This run uses the ASAP7 PDK with modified .lib files. The gates' delay, capacitance and power values were changed, so the results differ from those of the original ASAP7. The other PDK files (.lef, .gds, wire RC) are unchanged.

===== config.mk =====
export PLATFORM = asap7
export DESIGN_NAME = mlp_sample_sequencer
export DESIGN_NICKNAME = d
export VERILOG_FILES = /design/src/rtl/mlp_sample_sequencer.sv
export SDC_FILE = /design/constraint.sdc
export NUM_CORES = 1
export LEC_CHECK = 0
export ABC_AREA = 1
export BUFFER_PORTS_ARGS = -buffer_cell BUFx2_ASAP7_75t_R
export CAP_MARGIN = 20
export CORE_UTILIZATION = 49
export CORNER = TC
export CTS_BUF_LIST = BUFx16f_ASAP7_75t_R
export CTS_CLUSTER_DIAMETER = 40
export DETAILED_ROUTE_END_ITERATION = 8
export GPL_TIMING_DRIVEN = 0
export PLACE_DENSITY = 0.78
export SLEW_MARGIN = 20
export SYNTH_ARGS = -nofsm -noshare
export SYNTH_HDL_FRONTEND = slang
export SYNTH_SLANG_ARGS = --single-unit
export TC_NLDM_LIB_FILES = /design/modified/asap7sc7p5t_AO_RVT_TT_nldm_211120.lib /design/modified/asap7sc7p5t_INVBUF_RVT_TT_nldm_220122.lib /design/modified/asap7sc7p5t_OA_RVT_TT_nldm_211120.lib /design/modified/asap7sc7p5t_SIMPLE_RVT_TT_nldm_211120.lib /design/modified/asap7sc7p5t_SEQ_RVT_TT_nldm_220123.lib

===== constraint.sdc =====
# times in ps, capacitances in fF
create_clock -name clk -period 470 [get_ports clk]
set_clock_uncertainty 10 [all_clocks]
set_input_delay 70.5 -clock clk [delete_from_list [all_inputs] [get_ports clk]]
set_output_delay 70.5 -clock clk [all_outputs]
set_load 3 [all_outputs]

===== src/rtl/mlp_sample_sequencer.sv =====
// Feeds a combinational printed-MLP classifier: packs NUM_A serial features into its input bus,
// waits a settle window, then captures the class code onto a valid/ready result port.
module mlp_sample_sequencer #(
    parameter int unsigned NUM_A         = 11,
    parameter int unsigned WIDTH_A       = 4,
    parameter int unsigned OUTWIDTH      = 3,
    parameter int unsigned SETTLE_CYCLES = 4
) (
    input  logic                       clk,
    input  logic                       rst,
    input  logic                       feat_valid,
    output logic                       feat_ready,
    input  logic [WIDTH_A-1:0]         feat_data,
    input  logic                       feat_last,
    output logic [NUM_A*WIDTH_A-1:0]   inp,
    input  logic [OUTWIDTH-1:0]        out_cls,
    output logic                       res_valid,
    input  logic                       res_ready,
    output logic [OUTWIDTH-1:0]        res_class,
    output logic                       res_err
);

    localparam int unsigned IdxW = (NUM_A > 1) ? $clog2(NUM_A) : 1;
    localparam int unsigned CntW = $clog2(SETTLE_CYCLES + 1);
    localparam logic [IdxW-1:0] LastIdx = IdxW'(NUM_A - 1);
    localparam logic [CntW-1:0] CntLast = CntW'(SETTLE_CYCLES - 1);

    typedef enum logic [1:0] {StLoad, StSettle, StResult} state_e;

    state_e                     state_q, state_d;
    logic [IdxW-1:0]            idx_q, idx_d;
    logic [CntW-1:0]            cnt_q, cnt_d;
    logic [NUM_A*WIDTH_A-1:0]   inp_q, inp_d;
    logic                       res_valid_q, res_valid_d;
    logic [OUTWIDTH-1:0]        res_class_q, res_class_d;
    logic                       res_err_q, res_err_d;
    logic                       err_q, err_d;

    always_comb begin
        state_d     = state_q;
        idx_d       = idx_q;
        cnt_d       = cnt_q;
        inp_d       = inp_q;
        res_valid_d = res_valid_q;
        res_class_d = res_class_q;
        res_err_d   = res_err_q;
        err_d       = err_q;
        feat_ready  = 1'b0;

        unique case (state_q)
            StLoad: begin
                feat_ready = 1'b1;
                if (feat_valid) begin
                    inp_d[int'(idx_q)*WIDTH_A +: WIDTH_A] = feat_data;
                    // feat_last only flags framing; sample length is fixed at NUM_A
                    err_d = err_q | (feat_last != (idx_q == LastIdx));
                    if (idx_q == LastIdx) begin
                        idx_d   = '0;
                        cnt_d   = '0;
                        state_d = StSettle;
                    end else begin
                        idx_d = idx_q + 1'b1;
                    end
                end
            end
            StSettle: begin
                cnt_d = cnt_q + 1'b1;
                if (cnt_q == CntLast) begin
                    res_class_d = out_cls;
                    res_err_d   = err_q;
                    err_d       = 1'b0;
                    res_valid_d = 1'b1;
                    state_d     = StResult;
                end
            end
            StResult: begin
                if (res_ready) begin
                    res_valid_d = 1'b0;
                    state_d     = StLoad;
                end
            end
            default: state_d = StLoad;
        endcase
    end

    always_ff @(posedge clk) begin
        if (rst) begin
            state_q     <= StLoad;
            idx_q       <= '0;
            cnt_q       <= '0;
            inp_q       <= '0;
            res_valid_q <= 1'b0;
            res_class_q <= '0;
            res_err_q   <= 1'b0;
            err_q       <= 1'b0;
        end else begin
            state_q     <= state_d;
            idx_q       <= idx_d;
            cnt_q       <= cnt_d;
            inp_q       <= inp_d;
            res_valid_q <= res_valid_d;
            res_class_q <= res_class_d;
            res_err_q   <= res_err_d;
            err_q       <= err_d;
        end
    end

    assign inp       = inp_q;
    assign res_valid = res_valid_q;
    assign res_class = res_class_q;
    assign res_err   = res_err_q;

endmodule


===== asap7_excerpts/config.mk =====
# Some lines of asap7/config.mk
# The design's config.mk overrides what is set with ?=.
export DONT_USE_CELLS          = *x1p*_ASAP7* *xp*_ASAP7*
export DONT_USE_CELLS          += SDF* ICG*
export PLACE_DENSITY ?= 0.60
export MIN_ROUTING_LAYER       ?= M2
export MIN_CLK_ROUTING_LAYER   ?= M4
export MAX_ROUTING_LAYER       ?= M7

===== asap7_excerpts/tech.lef =====
# Some lines of asap7/lef/asap7_tech_1x_201209.lef
LAYER M1
  TYPE ROUTING ;
  DIRECTION VERTICAL ;
  PITCH 0.036 ;
  WIDTH 0.018 ;
END M1
LAYER M2
  TYPE ROUTING ;
  DIRECTION HORIZONTAL ;
  WIDTH 0.018 ;
  PITCH 0.045 0.036 ;
END M2
LAYER M3
  TYPE ROUTING ;
  DIRECTION VERTICAL ;
  PITCH 0.036 ;
  WIDTH 0.018 ;
END M3
LAYER M4
  TYPE ROUTING ;
  DIRECTION HORIZONTAL ;
  PITCH 0.048 ;
  WIDTH 0.024 ;
END M4
LAYER M5
  TYPE ROUTING ;
  DIRECTION VERTICAL ;
  PITCH 0.048 ;
  WIDTH 0.024 ;
END M5
LAYER M6
  TYPE ROUTING ;
  DIRECTION HORIZONTAL ;
  PITCH 0.064 ;
  WIDTH 0.032 ;
END M6
LAYER M7
  TYPE ROUTING ;
  DIRECTION VERTICAL ;
  PITCH 0.064 ;
  WIDTH 0.032 ;
  TYPE ROUTING ;
  DIRECTION VERTICAL ;
END M7
# Some lines of asap7/lef/asap7sc7p5t_28_R_1x_220121a.lef
SITE asap7sc7p5t
  CLASS CORE ;
  SIZE 0.054 BY 0.270 ;
END asap7sc7p5t

===== asap7_excerpts/setRC.tcl =====
# Some lines of asap7/setRC.tcl
# Resistance in kohm and capacitance in fF, per um of wire. Final timing uses extracted values instead.
set_layer_rc -layer M2 -resistance 4.62311E-02 -capacitance 1.84542E-01
set_layer_rc -layer M3 -resistance 3.63251E-02 -capacitance 1.53955E-01
set_layer_rc -layer M4 -resistance 2.03083E-02 -capacitance 1.89434E-01
set_layer_rc -layer M5 -resistance 1.93005E-02 -capacitance 1.71593E-01
set_layer_rc -layer M6 -resistance 1.18619E-02 -capacitance 1.76146E-01
set_layer_rc -layer M7 -resistance 1.25311E-02 -capacitance 1.47030E-01
set_wire_rc -signal -resistance 3.23151E-02 -capacitance 1.73323E-01
set_wire_rc -clock -resistance 5.13971E-02 -capacitance 1.44549E-01

===== asap7_excerpts/modified/cells.lib =====
/* modified .lib (not the original values) */
/* Excerpt of the modified library that the flow read. Cells: for some kinds of gate, the type with
   the most instances after synthesis of run 1. It also covers part of the worst setup path after
   layout of run 1. Delay tables are given for some arcs of that path, cut to the rows and columns
   near its slews and loads. Further tables are examples, with their first few index points only.
   Units and nominal conditions, the same in each file, are given once. Everything else is left out.
   */
/* /design/modified/asap7sc7p5t_AO_RVT_TT_nldm_211120.lib (modified) */
library (asap7sc7p5t_AO_RVT_TT_nldm_211120) {
  delay_model : table_lookup;
  capacitive_load_unit (1,ff);
  leakage_power_unit : "1pW";
  time_unit : "1ps";
  voltage_unit : "1V";
  input_threshold_pct_fall : 50;
  input_threshold_pct_rise : 50;
  nom_voltage : 0.7;
  output_threshold_pct_fall : 50;
  output_threshold_pct_rise : 50;
  slew_lower_threshold_pct_fall : 10;
  slew_lower_threshold_pct_rise : 10;
  slew_upper_threshold_pct_fall : 90;
  slew_upper_threshold_pct_rise : 90;
  lu_table_template (delay_template_7x7_x1) {
    variable_1 : input_net_transition;
    variable_2 : total_output_net_capacitance;
  }
  power_lut_template (power_template_7x7_x1) {
    variable_1 : input_transition_time;
    variable_2 : total_output_net_capacitance;
  }
  cell (AO21x1_ASAP7_75t_R) {
    area : 0.08748;
    pin (Y) {
      direction : output;
      function : "(A1 * A2) + (B)";
      timing () {
        related_pin : "A1";
        timing_sense : positive_unate;
        timing_type : combinational;
        cell_fall (delay_template_7x7_x1) {
          index_1 ("10, 20, 40");
          index_2 ("0.72, 1.44");
          values ( \
            "29.0008, 33.168", \
            "33.4654, 37.6164", \
            "40.9899, 45.2822" \
          );
        }
      }
    }
    pin (A1) {
      direction : input;
      capacitance : 0.617188;
    }
    pin (A2) {
      direction : input;
      capacitance : 0.632722;
    }
    pin (B) {
      direction : input;
      capacitance : 0.633518;
    }
  }
  cell (AOI21x1_ASAP7_75t_R) {
    area : 0.11664;
    leakage_power () {
      value : 233.605;
    }
    pin (Y) {
      direction : output;
      function : "(!A1 * !B) + (!A2 * !B)";
      internal_power () {
        related_pin : "B";
        when : "(!A1 * !A2)";
        rise_power (power_template_7x7_x1) {
          index_1 ("5, 10, 20");
          index_2 ("0.36, 0.72, 1.44");
          values ( \
            "0.197852, 0.200931, 0.204688", \
            "0.193371, 0.1972, 0.200664", \
            "0.193167, 0.193119, 0.194321" \
          );
        }
      }
    }
    pin (A1) {
      direction : input;
      capacitance : 1.2349;
    }
    pin (A2) {
      direction : input;
      capacitance : 1.06925;
    }
    pin (B) {
      direction : input;
      capacitance : 1.25915;
    }
  }
}
/* /design/modified/asap7sc7p5t_INVBUF_RVT_TT_nldm_220122.lib (modified) */
library (asap7sc7p5t_INVBUF_RVT_TT_nldm_211120) {
  lu_table_template (delay_template_7x7_x1) {
    variable_1 : input_net_transition;
    variable_2 : total_output_net_capacitance;
  }
  cell (BUFx2_ASAP7_75t_R) {
    area : 0.0729;
    leakage_power () {
      value : 144.612;
    }
    pin (Y) {
      direction : output;
      function : "A";
    }
    pin (A) {
      direction : input;
      capacitance : 0.550307;
    }
  }
  cell (BUFx4f_ASAP7_75t_R) {
    area : 0.11664;
    pin (Y) {
      direction : output;
      function : "A";
      timing () {
        related_pin : "A";
        timing_sense : positive_unate;
        timing_type : combinational;
        cell_fall (delay_template_7x7_x1) {
          index_1 ("40, 80, 160");
          index_2 ("5.76, 11.52");
          values ( \
            "51.976, 60.5189", \
            "66.0255, 74.8275", \
            "85.3772, 94.7838" \
          );
        }
      }
    }
    pin (A) {
      direction : input;
      capacitance : 1.03432;
    }
  }
  cell (INVx1_ASAP7_75t_R) {
    area : 0.04374;
    leakage_power () {
      value : 97.7133;
    }
    pin (Y) {
      direction : output;
      function : "!A";
      timing () {
        related_pin : "A";
        timing_sense : negative_unate;
        timing_type : combinational;
        cell_rise (delay_template_7x7_x1) {
          index_1 ("5, 10, 20");
          index_2 ("0.72, 1.44");
          values ( \
            "12.9164, 18.4031", \
            "16.2678, 21.7217", \
            "21.6793, 28.5523" \
          );
        }
      }
    }
    pin (A) {
      direction : input;
      capacitance : 0.700519;
    }
  }
}
/* /design/modified/asap7sc7p5t_OA_RVT_TT_nldm_211120.lib (modified) */
library (asap7sc7p5t_OA_RVT_TT_nldm_211120) {
  lu_table_template (delay_template_7x7_x1) {
    variable_1 : input_net_transition;
    variable_2 : total_output_net_capacitance;
  }
  cell (OAI21x1_ASAP7_75t_R) {
    area : 0.11664;
    leakage_power () {
      value : 264.761;
    }
    pin (Y) {
      direction : output;
      function : "(!A1 * !A2) + (!B)";
      timing () {
        related_pin : "A1";
        timing_sense : negative_unate;
        timing_type : combinational;
        cell_rise (delay_template_7x7_x1) {
          index_1 ("5, 10, 20");
          index_2 ("0.72, 1.44");
          values ( \
            "17.2538, 22.0129", \
            "19.7872, 24.5941", \
            "25.042, 30.0984" \
          );
        }
      }
    }
    pin (A1) {
      direction : input;
      capacitance : 1.37938;
    }
    pin (A2) {
      direction : input;
      capacitance : 1.1811;
    }
    pin (B) {
      direction : input;
      capacitance : 1.55086;
    }
  }
}
/* /design/modified/asap7sc7p5t_SIMPLE_RVT_TT_nldm_211120.lib (modified) */
library (asap7sc7p5t_SIMPLE_RVT_TT_nldm_211120) {
  lu_table_template (delay_template_7x7_x1) {
    variable_1 : input_net_transition;
    variable_2 : total_output_net_capacitance;
  }
  power_lut_template (power_template_7x7_x1) {
    variable_1 : input_transition_time;
    variable_2 : total_output_net_capacitance;
  }
  cell (AND2x2_ASAP7_75t_R) {
    area : 0.08748;
    pin (Y) {
      direction : output;
      function : "(A * B)";
      timing () {
        related_pin : "B";
        timing_sense : positive_unate;
        timing_type : combinational;
        cell_fall (delay_template_7x7_x1) {
          index_1 ("20, 40, 80");
          index_2 ("5.76, 11.52");
          values ( \
            "54.0763, 70.0202", \
            "64.8854, 80.9563", \
            "80.7479, 97.0474" \
          );
        }
      }
    }
    pin (A) {
      direction : input;
      capacitance : 0.401161;
    }
    pin (B) {
      direction : input;
      capacitance : 0.436847;
    }
  }
  cell (AND3x1_ASAP7_75t_R) {
    area : 0.08748;
    leakage_power () {
      value : 148.117;
    }
    pin (Y) {
      direction : output;
      function : "(A * B * C)";
    }
    pin (A) {
      direction : input;
      capacitance : 0.489497;
    }
    pin (B) {
      direction : input;
      capacitance : 0.459002;
    }
    pin (C) {
      direction : input;
      capacitance : 0.458401;
    }
  }
  cell (NAND2x1_ASAP7_75t_R) {
    area : 0.08748;
    pin (Y) {
      direction : output;
      function : "(!A) + (!B)";
      timing () {
        related_pin : "B";
        timing_sense : negative_unate;
        timing_type : combinational;
        cell_rise (delay_template_7x7_x1) {
          index_1 ("20, 40");
          index_2 ("2.88, 5.76, 11.52");
          values ( \
            "36.4689, 54.9821, 91.9097", \
            "48.1168, 67.3241, 104.009" \
          );
        }
      }
    }
    pin (A) {
      direction : input;
      capacitance : 0.970379;
    }
    pin (B) {
      direction : input;
      capacitance : 0.970524;
    }
  }
  cell (NAND3x1_ASAP7_75t_R) {
    area : 0.16038;
    leakage_power () {
      value : 113.476;
    }
    pin (Y) {
      direction : output;
      function : "(!A) + (!B) + (!C)";
      internal_power () {
        related_pin : "C";
        rise_power (power_template_7x7_x1) {
          index_1 ("5, 10");
          index_2 ("0.72, 1.44, 2.88");
          values ( \
            "0.37813, 0.378092, 0.377744", \
            "0.370977, 0.372761, 0.373481" \
          );
        }
      }
    }
    pin (A) {
      direction : input;
      capacitance : 1.26771;
    }
    pin (B) {
      direction : input;
      capacitance : 1.23512;
    }
    pin (C) {
      direction : input;
      capacitance : 1.18384;
    }
  }
  cell (NOR2x1_ASAP7_75t_R) {
    area : 0.08748;
    leakage_power () {
      value : 147.713;
    }
    pin (Y) {
      direction : output;
      function : "(!A * !B)";
      timing () {
        related_pin : "A";
        timing_sense : negative_unate;
        timing_type : combinational;
        cell_rise (delay_template_7x7_x1) {
          index_1 ("5, 10");
          index_2 ("0.72, 1.44");
          values ( \
            "15.0987, 19.6631", \
            "17.5449, 22.1452" \
          );
        }
      }
    }
    pin (A) {
      direction : input;
      capacitance : 0.981333;
    }
    pin (B) {
      direction : input;
      capacitance : 0.996836;
    }
  }
  cell (OR4x1_ASAP7_75t_R) {
    area : 0.10206;
    leakage_power () {
      value : 159.888;
    }
    pin (Y) {
      direction : output;
      function : "(A) + (B) + (C) + (D)";
      timing () {
        related_pin : "A";
        timing_sense : positive_unate;
        timing_type : combinational;
        cell_rise (delay_template_7x7_x1) {
          index_1 ("5, 10");
          index_2 ("0.72, 1.44");
          values ( \
            "24.0238, 29.4807", \
            "27.0407, 32.4718" \
          );
        }
      }
    }
    pin (A) {
      direction : input;
      capacitance : 0.518672;
    }
    pin (B) {
      direction : input;
      capacitance : 0.480114;
    }
    pin (C) {
      direction : input;
      capacitance : 0.476566;
    }
    pin (D) {
      direction : input;
      capacitance : 0.493492;
    }
  }
  cell (XOR2x2_ASAP7_75t_R) {
    area : 0.16038;
    leakage_power () {
      value : 339.799;
    }
    pin (Y) {
      direction : output;
      function : "(A * !B) + (!A * B)";
      timing () {
        related_pin : "A";
        timing_sense : positive_unate;
        timing_type : combinational;
        when : "!B";
        cell_rise (delay_template_7x7_x1) {
          index_1 ("5, 10, 20");
          index_2 ("1.44, 2.88");
          values ( \
            "30.9084, 36.1503", \
            "32.527, 37.7654", \
            "35.5282, 40.7422" \
          );
        }
      }
    }
    pin (A) {
      direction : input;
      capacitance : 0.764295;
    }
    pin (B) {
      direction : input;
      capacitance : 0.806786;
    }
  }
}
/* /design/modified/asap7sc7p5t_SEQ_RVT_TT_nldm_220123.lib (modified) */
library (asap7sc7p5t_SEQ_RVT_TT_nldm_220123) {
  lu_table_template (delay_template_7x7) {
    variable_1 : input_net_transition;
    variable_2 : total_output_net_capacitance;
  }
  power_lut_template (passive_power_template_7x1) {
    variable_1 : input_transition_time;
  }
  cell (DFFHQNx1_ASAP7_75t_R) {
    area : 0.2916;
    leakage_power () {
      value : 206.763;
    }
    pin (QN) {
      direction : output;
      function : "IQN";
      timing () {
        related_pin : "CLK";
        timing_sense : non_unate;
        timing_type : rising_edge;
        cell_fall (delay_template_7x7) {
          index_1 ("10, 20, 40");
          index_2 ("2.88, 5.76");
          values ( \
            "73.4266, 88.4629", \
            "77.3847, 92.4248", \
            "84.1943, 99.2369" \
          );
        }
      }
    }
    pin (CLK) {
      direction : input;
      capacitance : 0.526957;
      internal_power () {
        when : "(!D * !QN)";
        fall_power (passive_power_template_7x1) {
          index_1 ("5, 10");
          values ( \
            "0.631221, 0.627446" \
          );
        }
      }
    }
    pin (D) {
      direction : input;
      capacitance : 0.620292;
    }
    ff (IQN,IQNN) {
      clocked_on : "CLK";
      next_state : "!D";
    }
  }
}

Results with the modified .lib:
* Cells and area after synthesis of run 1, for the excerpt's cell types *
instances and area
  library cell      number  total area (um^2)
  INVx1             68      2.974
  DFFHQNx1          59      17.204
  AOI21x1           56      6.532
  AO21x1            40      3.499
  NAND3x1           31      4.972
  NOR2x1            18      1.575
  AND3x1            17      1.487
  NAND2x1           16      1.400
  BUFx2             11      0.802
  OAI21x1           7       0.816
  OR4x1             4       0.408
  XOR2x2            2       0.321
  BUFx4f            2       0.233
  AND2x2            2       0.175
  other types (13)  30      4.534
  all cells         363     46.933

* Cell delays on the worst setup path of the routed design of run 1 *
With extracted wires. A load is pins plus wire; the timer also models wire resistance, so a delay can differ from the table's value at that load.

launch
  kind = register to register
  clock arrival at the launching flip-flop = 79.8 ps

arcs
  library cell  timing arc  transitions   input wire delay (ps)  input transition (ps)  fanout  output load (fF)  arc delay (ps)
  DFFHQNx1      CLK -> QN   rise -> fall  0.0                    16.0                   3       2.97              76.2
  BUFx4f        A -> Y      fall -> fall  0.2                    43.4                   10      9.60              58.6
  NAND2x1       B -> Y      fall -> rise  0.7                    36.1                   6       4.77              58.1
  AOI21x1       A2 -> Y     rise -> fall  0.3                    82.5                   2       2.65              37.1
  AND2x2        B -> Y      fall -> fall  0.1                    50.6                   7       6.18              69.7
  BUFx6f        A -> Y      fall -> fall  1.1                    45.1                   10      12.32             56.1
  AO21x1        A1 -> Y     fall -> fall  0.8                    32.6                   1       1.22              41.1
  AOI21x1       A2 -> Y     fall -> rise  0.1                    20.0                   1       0.69              19.1

end of the path
  data arrival time = 499.0 ps
  data required time = 516.4 ps
  setup slack = 17.4 ps

Results with the modified .lib:
==> reports/metrics.cfg, run 1 <==
[critical_path]
crit_end = inp[11]$_SDFFE_PP0P_
rrSetupSlack_ps = 17
cp-start-kind = flop
worstRegToRegCells = 7
path_cells = BUFx4f > NAND2x1 > AOI21x1 > AND2x2 > BUFx6f > AO21x1 > AOI21x1
crit_slowest_cell = DFFHQNx1
critical_path_class = reg -> reg
max_stage_delay_ps = 76
crit_top_cell = AOI21x1
r2r-end = inp[11]$_SDFFE_PP0P_
path_max_fanout = 10
end_kind = flop
critPathArrivalTime_ps = 499
startpoint = idx_q[1]$_SDFFE_PP0P_
r2r-start = idx_q[1]$_SDFFE_PP0P_
required_ps = 516

[timing]
hold_ws_ps = 28.3
max_slew_margin = 0.411
period_minus_slack_ps = 453
setup_viol = 0
setup_ws_ps = 17.4
hold_viol_final = 0
timing.fmax_mhz = 2210
worst_pin_slew_ps = 188
fin_setup_tns_ps = 0
post-route-period-util = 0.963
rsz0062_at_grt = false
slew_violations = 0

[yosys]
synth_area_per_cell_um2 = 0.129
yosys_warnings = 1
ys_types = 27
synth_seq_cells = 59
yosysSeqAreaShare = 0.367
syn_nets = 375
netlist_area_um2 = 46.9
netlist_instances = 363

[drt]
drc = 0
num_vias = 3202
avgRoutedWirePerCell_um = 1.67
dr.pass1.iters = 4
drt_iter0_markers = 79
via_per_inst = 6.21
ant_nets = 0
drt_wl_total_um = 861

[floorplan]
pin_count = 62
core_um2 = 91.9
die_h_um = 11.8
start_util = 0.511
dieArea_um2 = 139
die_x_um = 11.8
num_rows = 35

[layout]
diodes = 0
areaGrowthSynthToFinish_pct = 22.4
fin_cells = 516
nets = 454
drive_above_1_share = 0.274

[global_routing]
grt_usage = 0.0793
grt-ovfl-total = 0
grt_pass1_vias = 3087
grt_max_degree = 11
grt_pass1_wl_mm = 1.40

[pwr]
p_leak_uw = 0.0704
powerDensity_mw_per_mm2 = 6850
ir_drop_uv = 3160

[min_path]
worstHoldPathType = in -> reg
holdCritStartpoint = out_cls[1]

[placement]
dp_slack_ps = 11.5
numPortBuffers = 60
dp_hpwl_um = 651
placed_cells_incl_taps = 493
gp_congestion = 0.535

[clocking]
clk_latency_ps = 80
htree_levels = 3
cts-root-buf = BUFx16f
clock_sinks = 59
hold_buffers = 0
cts_tree = done
clock_path_buffers = 2
clk_pin_slew_ps = 17
cts_buffers = 9

[status]
status = completed

[job]
max-cap-violations = 0

synthesized netlist by cell type (all sizes together):
| cell | instances | area, µm² |
|---|---|---|
| AOI21 | 56 | 6.53 |
| AND3 | 17 | 1.49 |
| INV | 70 | 3.09 |
| NAND2 | 17 | 1.55 |
| AOI211 | 5 | 0.875 |
| AO21 | 40 | 3.50 |
| OR4 | 4 | 0.408 |
| NAND3 | 31 | 4.97 |
| DFFHQN | 59 | 17.2 |
| AND2 | 3 | 0.321 |
| OAI21 | 7 | 0.816 |
| OA21 | 3 | 0.306 |
| NOR3 | 2 | 0.321 |
| AO31 | 4 | 0.933 |
| BUF | 22 | 2.41 |
| OR3 | 2 | 0.175 |
| XOR2 | 2 | 0.321 |
| NOR2 | 19 | 1.72 |
critical path, delay by kind of cell (launching register included):
family          cells  cell delay (ps)
flops               1               76
buf+inv             2              115
compound gates      3               97
simple gates        2              128
cell usage in the layout, fill, tap and decap left out, types with 6 or more instances in the layout:
| cell type | Yosys | layout |
|---|---|---|
| NAND2x1 | 16 | 16 |
| AOI21x1 | 56 | 56 |
| INVx2 | 2 | 7 |
| BUFx2 | 11 | 71 |
| INVx1 | 68 | 69 |
| OAI21x1 | 7 | 7 |
| DFFHQNx1 | 59 | 59 |
| AND3x1 | 17 | 17 |
| BUFx3 | 2 | 9 |
| BUFx6f | 5 | 6 |
| BUFx16f | 0 | 9 |
| NAND3x1 | 31 | 31 |
| AO21x1 | 40 | 40 |
| NOR2x1 | 18 | 16 |
worst min path at each step:
stage                                           end  cells past startpoint
after detailed placement         err_q$_SDFFE_PP0P_                      1
after floorplan                  err_q$_SDFFE_PP0P_                      1
after CTS                 res_class[1]$_SDFFE_PP0P_                      3
final                     res_class[1]$_SDFFE_PP0P_                      3
after global routing      res_class[0]$_SDFFE_PP0P_                      3
after global placement           err_q$_SDFFE_PP0P_                      1
metal layers:
layer | vias to the layer above | track usage | wire length, µm
M7 | - | 0 | 0
M6 | 0 | 0 | 0
M1 | 1341 | - | -
M3 | 141 | 0.152 | 414
M5 | 0 | 0.0289 | 32
M2 | 1684 | 0.170 | 328
M4 | 36 | 0.0401 | 86
logic make-up (layout without fill, tap and decap cells):
group	Yosys count	count (layout)	share of synthesized area
buffers and inverters	92	175	0.117
AO/OA/AOI/OAI	115	115	0.276
XOR/XNOR	2	2	0.00683
AND/OR/NAND/NOR	95	95	0.233
flip-flops	59	59	0.367
area by class of cell:
type | instances | area [µm²]
fillers | 491 | 34.4
inverters | 70 | 3.09
clock inverters | 6 | 0.335
plain buffers | 22 | 2.41
multi-input cells | 212 | 24.3
well taps | 70 | 2.04
clock buffers | 9 | 2.89
repair buffers | 68 | 5.13
flip-flops and latches | 59 | 17.2
metrics by stage:
| step | utilization | total power, µW | area (µm²) |
|---|---|---|---|
| after floorplan | - | 206 | 46.9 |
| after global placement | 0.581 | 213 | 53.3 |
| after detailed placement | 0.581 | 214 | 53.3 |
| after CTS | 0.616 | 395 | 56.6 |
| after global routing | 0.625 | 402 | 57.4 |
| final | 0.625 | 393 | 57.4 |
state kept, by name (all words and copies together) (netlist names):
| name | cells |
|---|---|
| inp | 44 |
| idx_q | 4 |
| cnt_q | 3 |
| res_class | 3 |
| state_q | 2 |
| err_q | 1 |
| res_err | 1 |
| res_valid | 1 |
power by group:
group	total (µW)	switching (µW)	internal [µW]	leakage, µW
clock network	184	72.9	112	0.00542
registers	168	1.47	167	0.0117
logic	40.6	28.5	12.1	0.0534
repair_timing:
action,4_1_cts,5_1_grt
setup endpoints to repair,0,18
setup buffers,0,8
resized for setup,0,2
Power figures use the tool's default switching activity.
==> run 2, diff against run 1 <==
--- a/config.mk
+++ b/config.mk
@@ -8,13 +8,13 @@
 export ABC_AREA = 1
 export BUFFER_PORTS_ARGS = -buffer_cell BUFx2_ASAP7_75t_R
 export CAP_MARGIN = 20
-export CORE_UTILIZATION = 49
+export CORE_UTILIZATION = 57
 export CORNER = TC
 export CTS_BUF_LIST = BUFx16f_ASAP7_75t_R
 export CTS_CLUSTER_DIAMETER = 40
 export DETAILED_ROUTE_END_ITERATION = 8
 export GPL_TIMING_DRIVEN = 0
-export PLACE_DENSITY = 0.78
+export PLACE_DENSITY = 0.88
 export SLEW_MARGIN = 20
 export SYNTH_ARGS = -nofsm -noshare
 export SYNTH_HDL_FRONTEND = slang
Results with the modified .lib:
==> run 2 against run 1 <==
  * Maximum frequency shrank 0.72%
  * Critical path depth shrank 2
  * Routed wire length rose by 2.0%
  * Sequential share of layout area up 0.18 points
==> reports/metrics.cfg, run 2 (synthesized netlist as in run 1, its figures left out) <==
[status]
status = completed

[placement]
gp_congestion = 0.533  ; -0.45%
dpl-instance-area_um2 = 53.2  ; -0.22%
dp_hpwl_um = 649  ; -0.25%
numPortBuffers = 60  ; unchanged

[clocking]
clk_pin_slew_ps = 17  ; about the same
cts-root-buf = BUFx16f
clock_path_buffers = 2  ; unchanged
clk_latency_ps = 80  ; about the same
cts_tree = done
cts_buffers = 9  ; unchanged
clock_sinks = 59  ; unchanged
htree_levels = 3  ; unchanged
hold_buffers = 0  ; unchanged

[pwr]
p_leak_uw = 0.0697  ; -1.0%
powerDensity_mw_per_mm2 = 6880  ; +0.54%
ir_drop_uv = 2980  ; -5.9%

[layout]
nets = 451  ; -0.66%
finish.instance_area_um2 = 57.1  ; -0.58%
layout_common_cells = BUFx2, INVx1, DFFHQNx1
fillCellCount = 413  ; -16%
diodes = 0  ; unchanged
areaGrowthSynthToFinish_pct = 21.7
layout_commonest_cell = BUFx2
largest_reg_flops = 44  ; unchanged
drive_above_1_share = 0.271  ; -0.00266

[drt]
via_per_inst = 6.49  ; +4.6%
dr.pass1.iters = 5  ; +1
drt_iter0_markers = 76  ; -3.8%
ant_nets = 0  ; unchanged
num_vias = 3304  ; +3.2%
avgRoutedWirePerCell_um = 1.72  ; +3.4%
drc = 0  ; unchanged
drt_wl_total_um = 878  ; +2.0%

[min_path]
worstHoldPathType = in -> reg

[floorplan]
core_um2 = 80.4  ; -13%
start_util = 0.584  ; +0.0732
die_h_um = 11.1  ; -6.0%
die_x_um = 11.1  ; -6.0%
dieArea_um2 = 123  ; -12%
pin_count = 62  ; unchanged
num_rows = 33  ; -5.7%

[global_routing]
grt_pass1_wl_mm = 1.44  ; +2.7%
grt_usage = 0.0910  ; +0.0117
grt_max_degree = 11  ; unchanged
grt-ovfl-total = 0  ; unchanged
grt_pass1_vias = 3170  ; +2.7%

[timing]
hold_viol_final = 0  ; unchanged
slew_violations = 0  ; unchanged
period_minus_slack_ps = 456  ; +3.30 ps
timing.fmax_mhz = 2190  ; -0.72%
fin_setup_tns_ps = 0  ; unchanged
post-route-period-util = 0.970  ; +0.00702
worst_pin_slew_ps = 193  ; +4.21 ps
setup_viol = 0  ; unchanged
max_slew_margin = 0.398  ; -0.0131

[critical_path]
critPathArrivalTime_ps = 503  ; +4 ps
critical_path_class = reg -> reg
end_kind = flop
required_ps = 518  ; about the same
cp-start-kind = flop
path_max_fanout = 9  ; -1

[job]
max-cap-violations = 0  ; unchanged

[run 2: repair_timing]
action / 4_1_cts / 5_1_grt
hold endpoints to repair: 0 / 0
setup buffers: 0 / 5
gates resized for setup: 0 / 4
setup endpoints to repair: 0 / 17
[run 2: worst paths after layout]
check	start	to	slack, ps	cells after the start
worst min-delay path	out_cls[2]	res_class[2]$_SDFFE_PP0P_	28	3
worst min register to register	err_q$_SDFFE_PP0P_	err_q$_SDFFE_PP0P_	58	1
worst max register to register	state_q[1]$_SDFFE_PP0P_	res_class[0]$_SDFFE_PP0P_	14	5
worst max-delay path	state_q[1]$_SDFFE_PP0P_	res_class[0]$_SDFFE_PP0P_	14	5
[run 2: where the power goes]
part           total [µW]  switching [µW]  internal [µW]
Combinational        40.8            28.6           12.1
Sequential            168            1.46            167
Clock                 184            72.8            111
[run 2: layout make-up]
cell class	count	area, µm²	share of cell area
Multi-Input combinational cell	212	24.5	0.428
Sequential cell	59	17.2	0.301
Timing Repair Buffer	65	4.81	0.0842
Inverter	70	3.09	0.0541
Clock buffer	9	2.89	0.0505
Buffer	22	2.41	0.0421
Tap cell	66	1.92	0.0337
Clock inverter	6	0.321	0.00562
[run 2: metal layers]
metal / wire length [µm] / share of wire / GRT usage / vias up
M7: 0 / 0 / 0 / -
M6: 0 / 0 / 0 / 0
M5: 31 / 0.035 / 0.0328 / 0
M4: 77 / 0.088 / 0.0348 / 40
M3: 441 / 0.50 / 0.186 / 178
M2: 326 / 0.37 / 0.191 / 1751
M1: - / - / - / 1335
[run 2: critical path: stages (launching register included)]
cell and delay (ps):
DFFHQNx1 90, INVx1 71, NOR2x1 87, NAND2x2 101, OAI21x1 41, AOI21x1 32
[run 2: metrics by stage]
step	cells	setup WS (ps)	power (µW)	hold WS [ps]	util
5_1_grt	509	-0.857	401	27.6	0.711
3_5_place_dp	489	6.99	214	58.6	0.662
4_1_cts	504	1.55	393	27.6	0.702
6_report	509	14.1	393	28.1	0.711
2_1_floorplan	363	49.9	206	56.3	-
3_3_place_gp	489	16.4	213	58.5	0.662
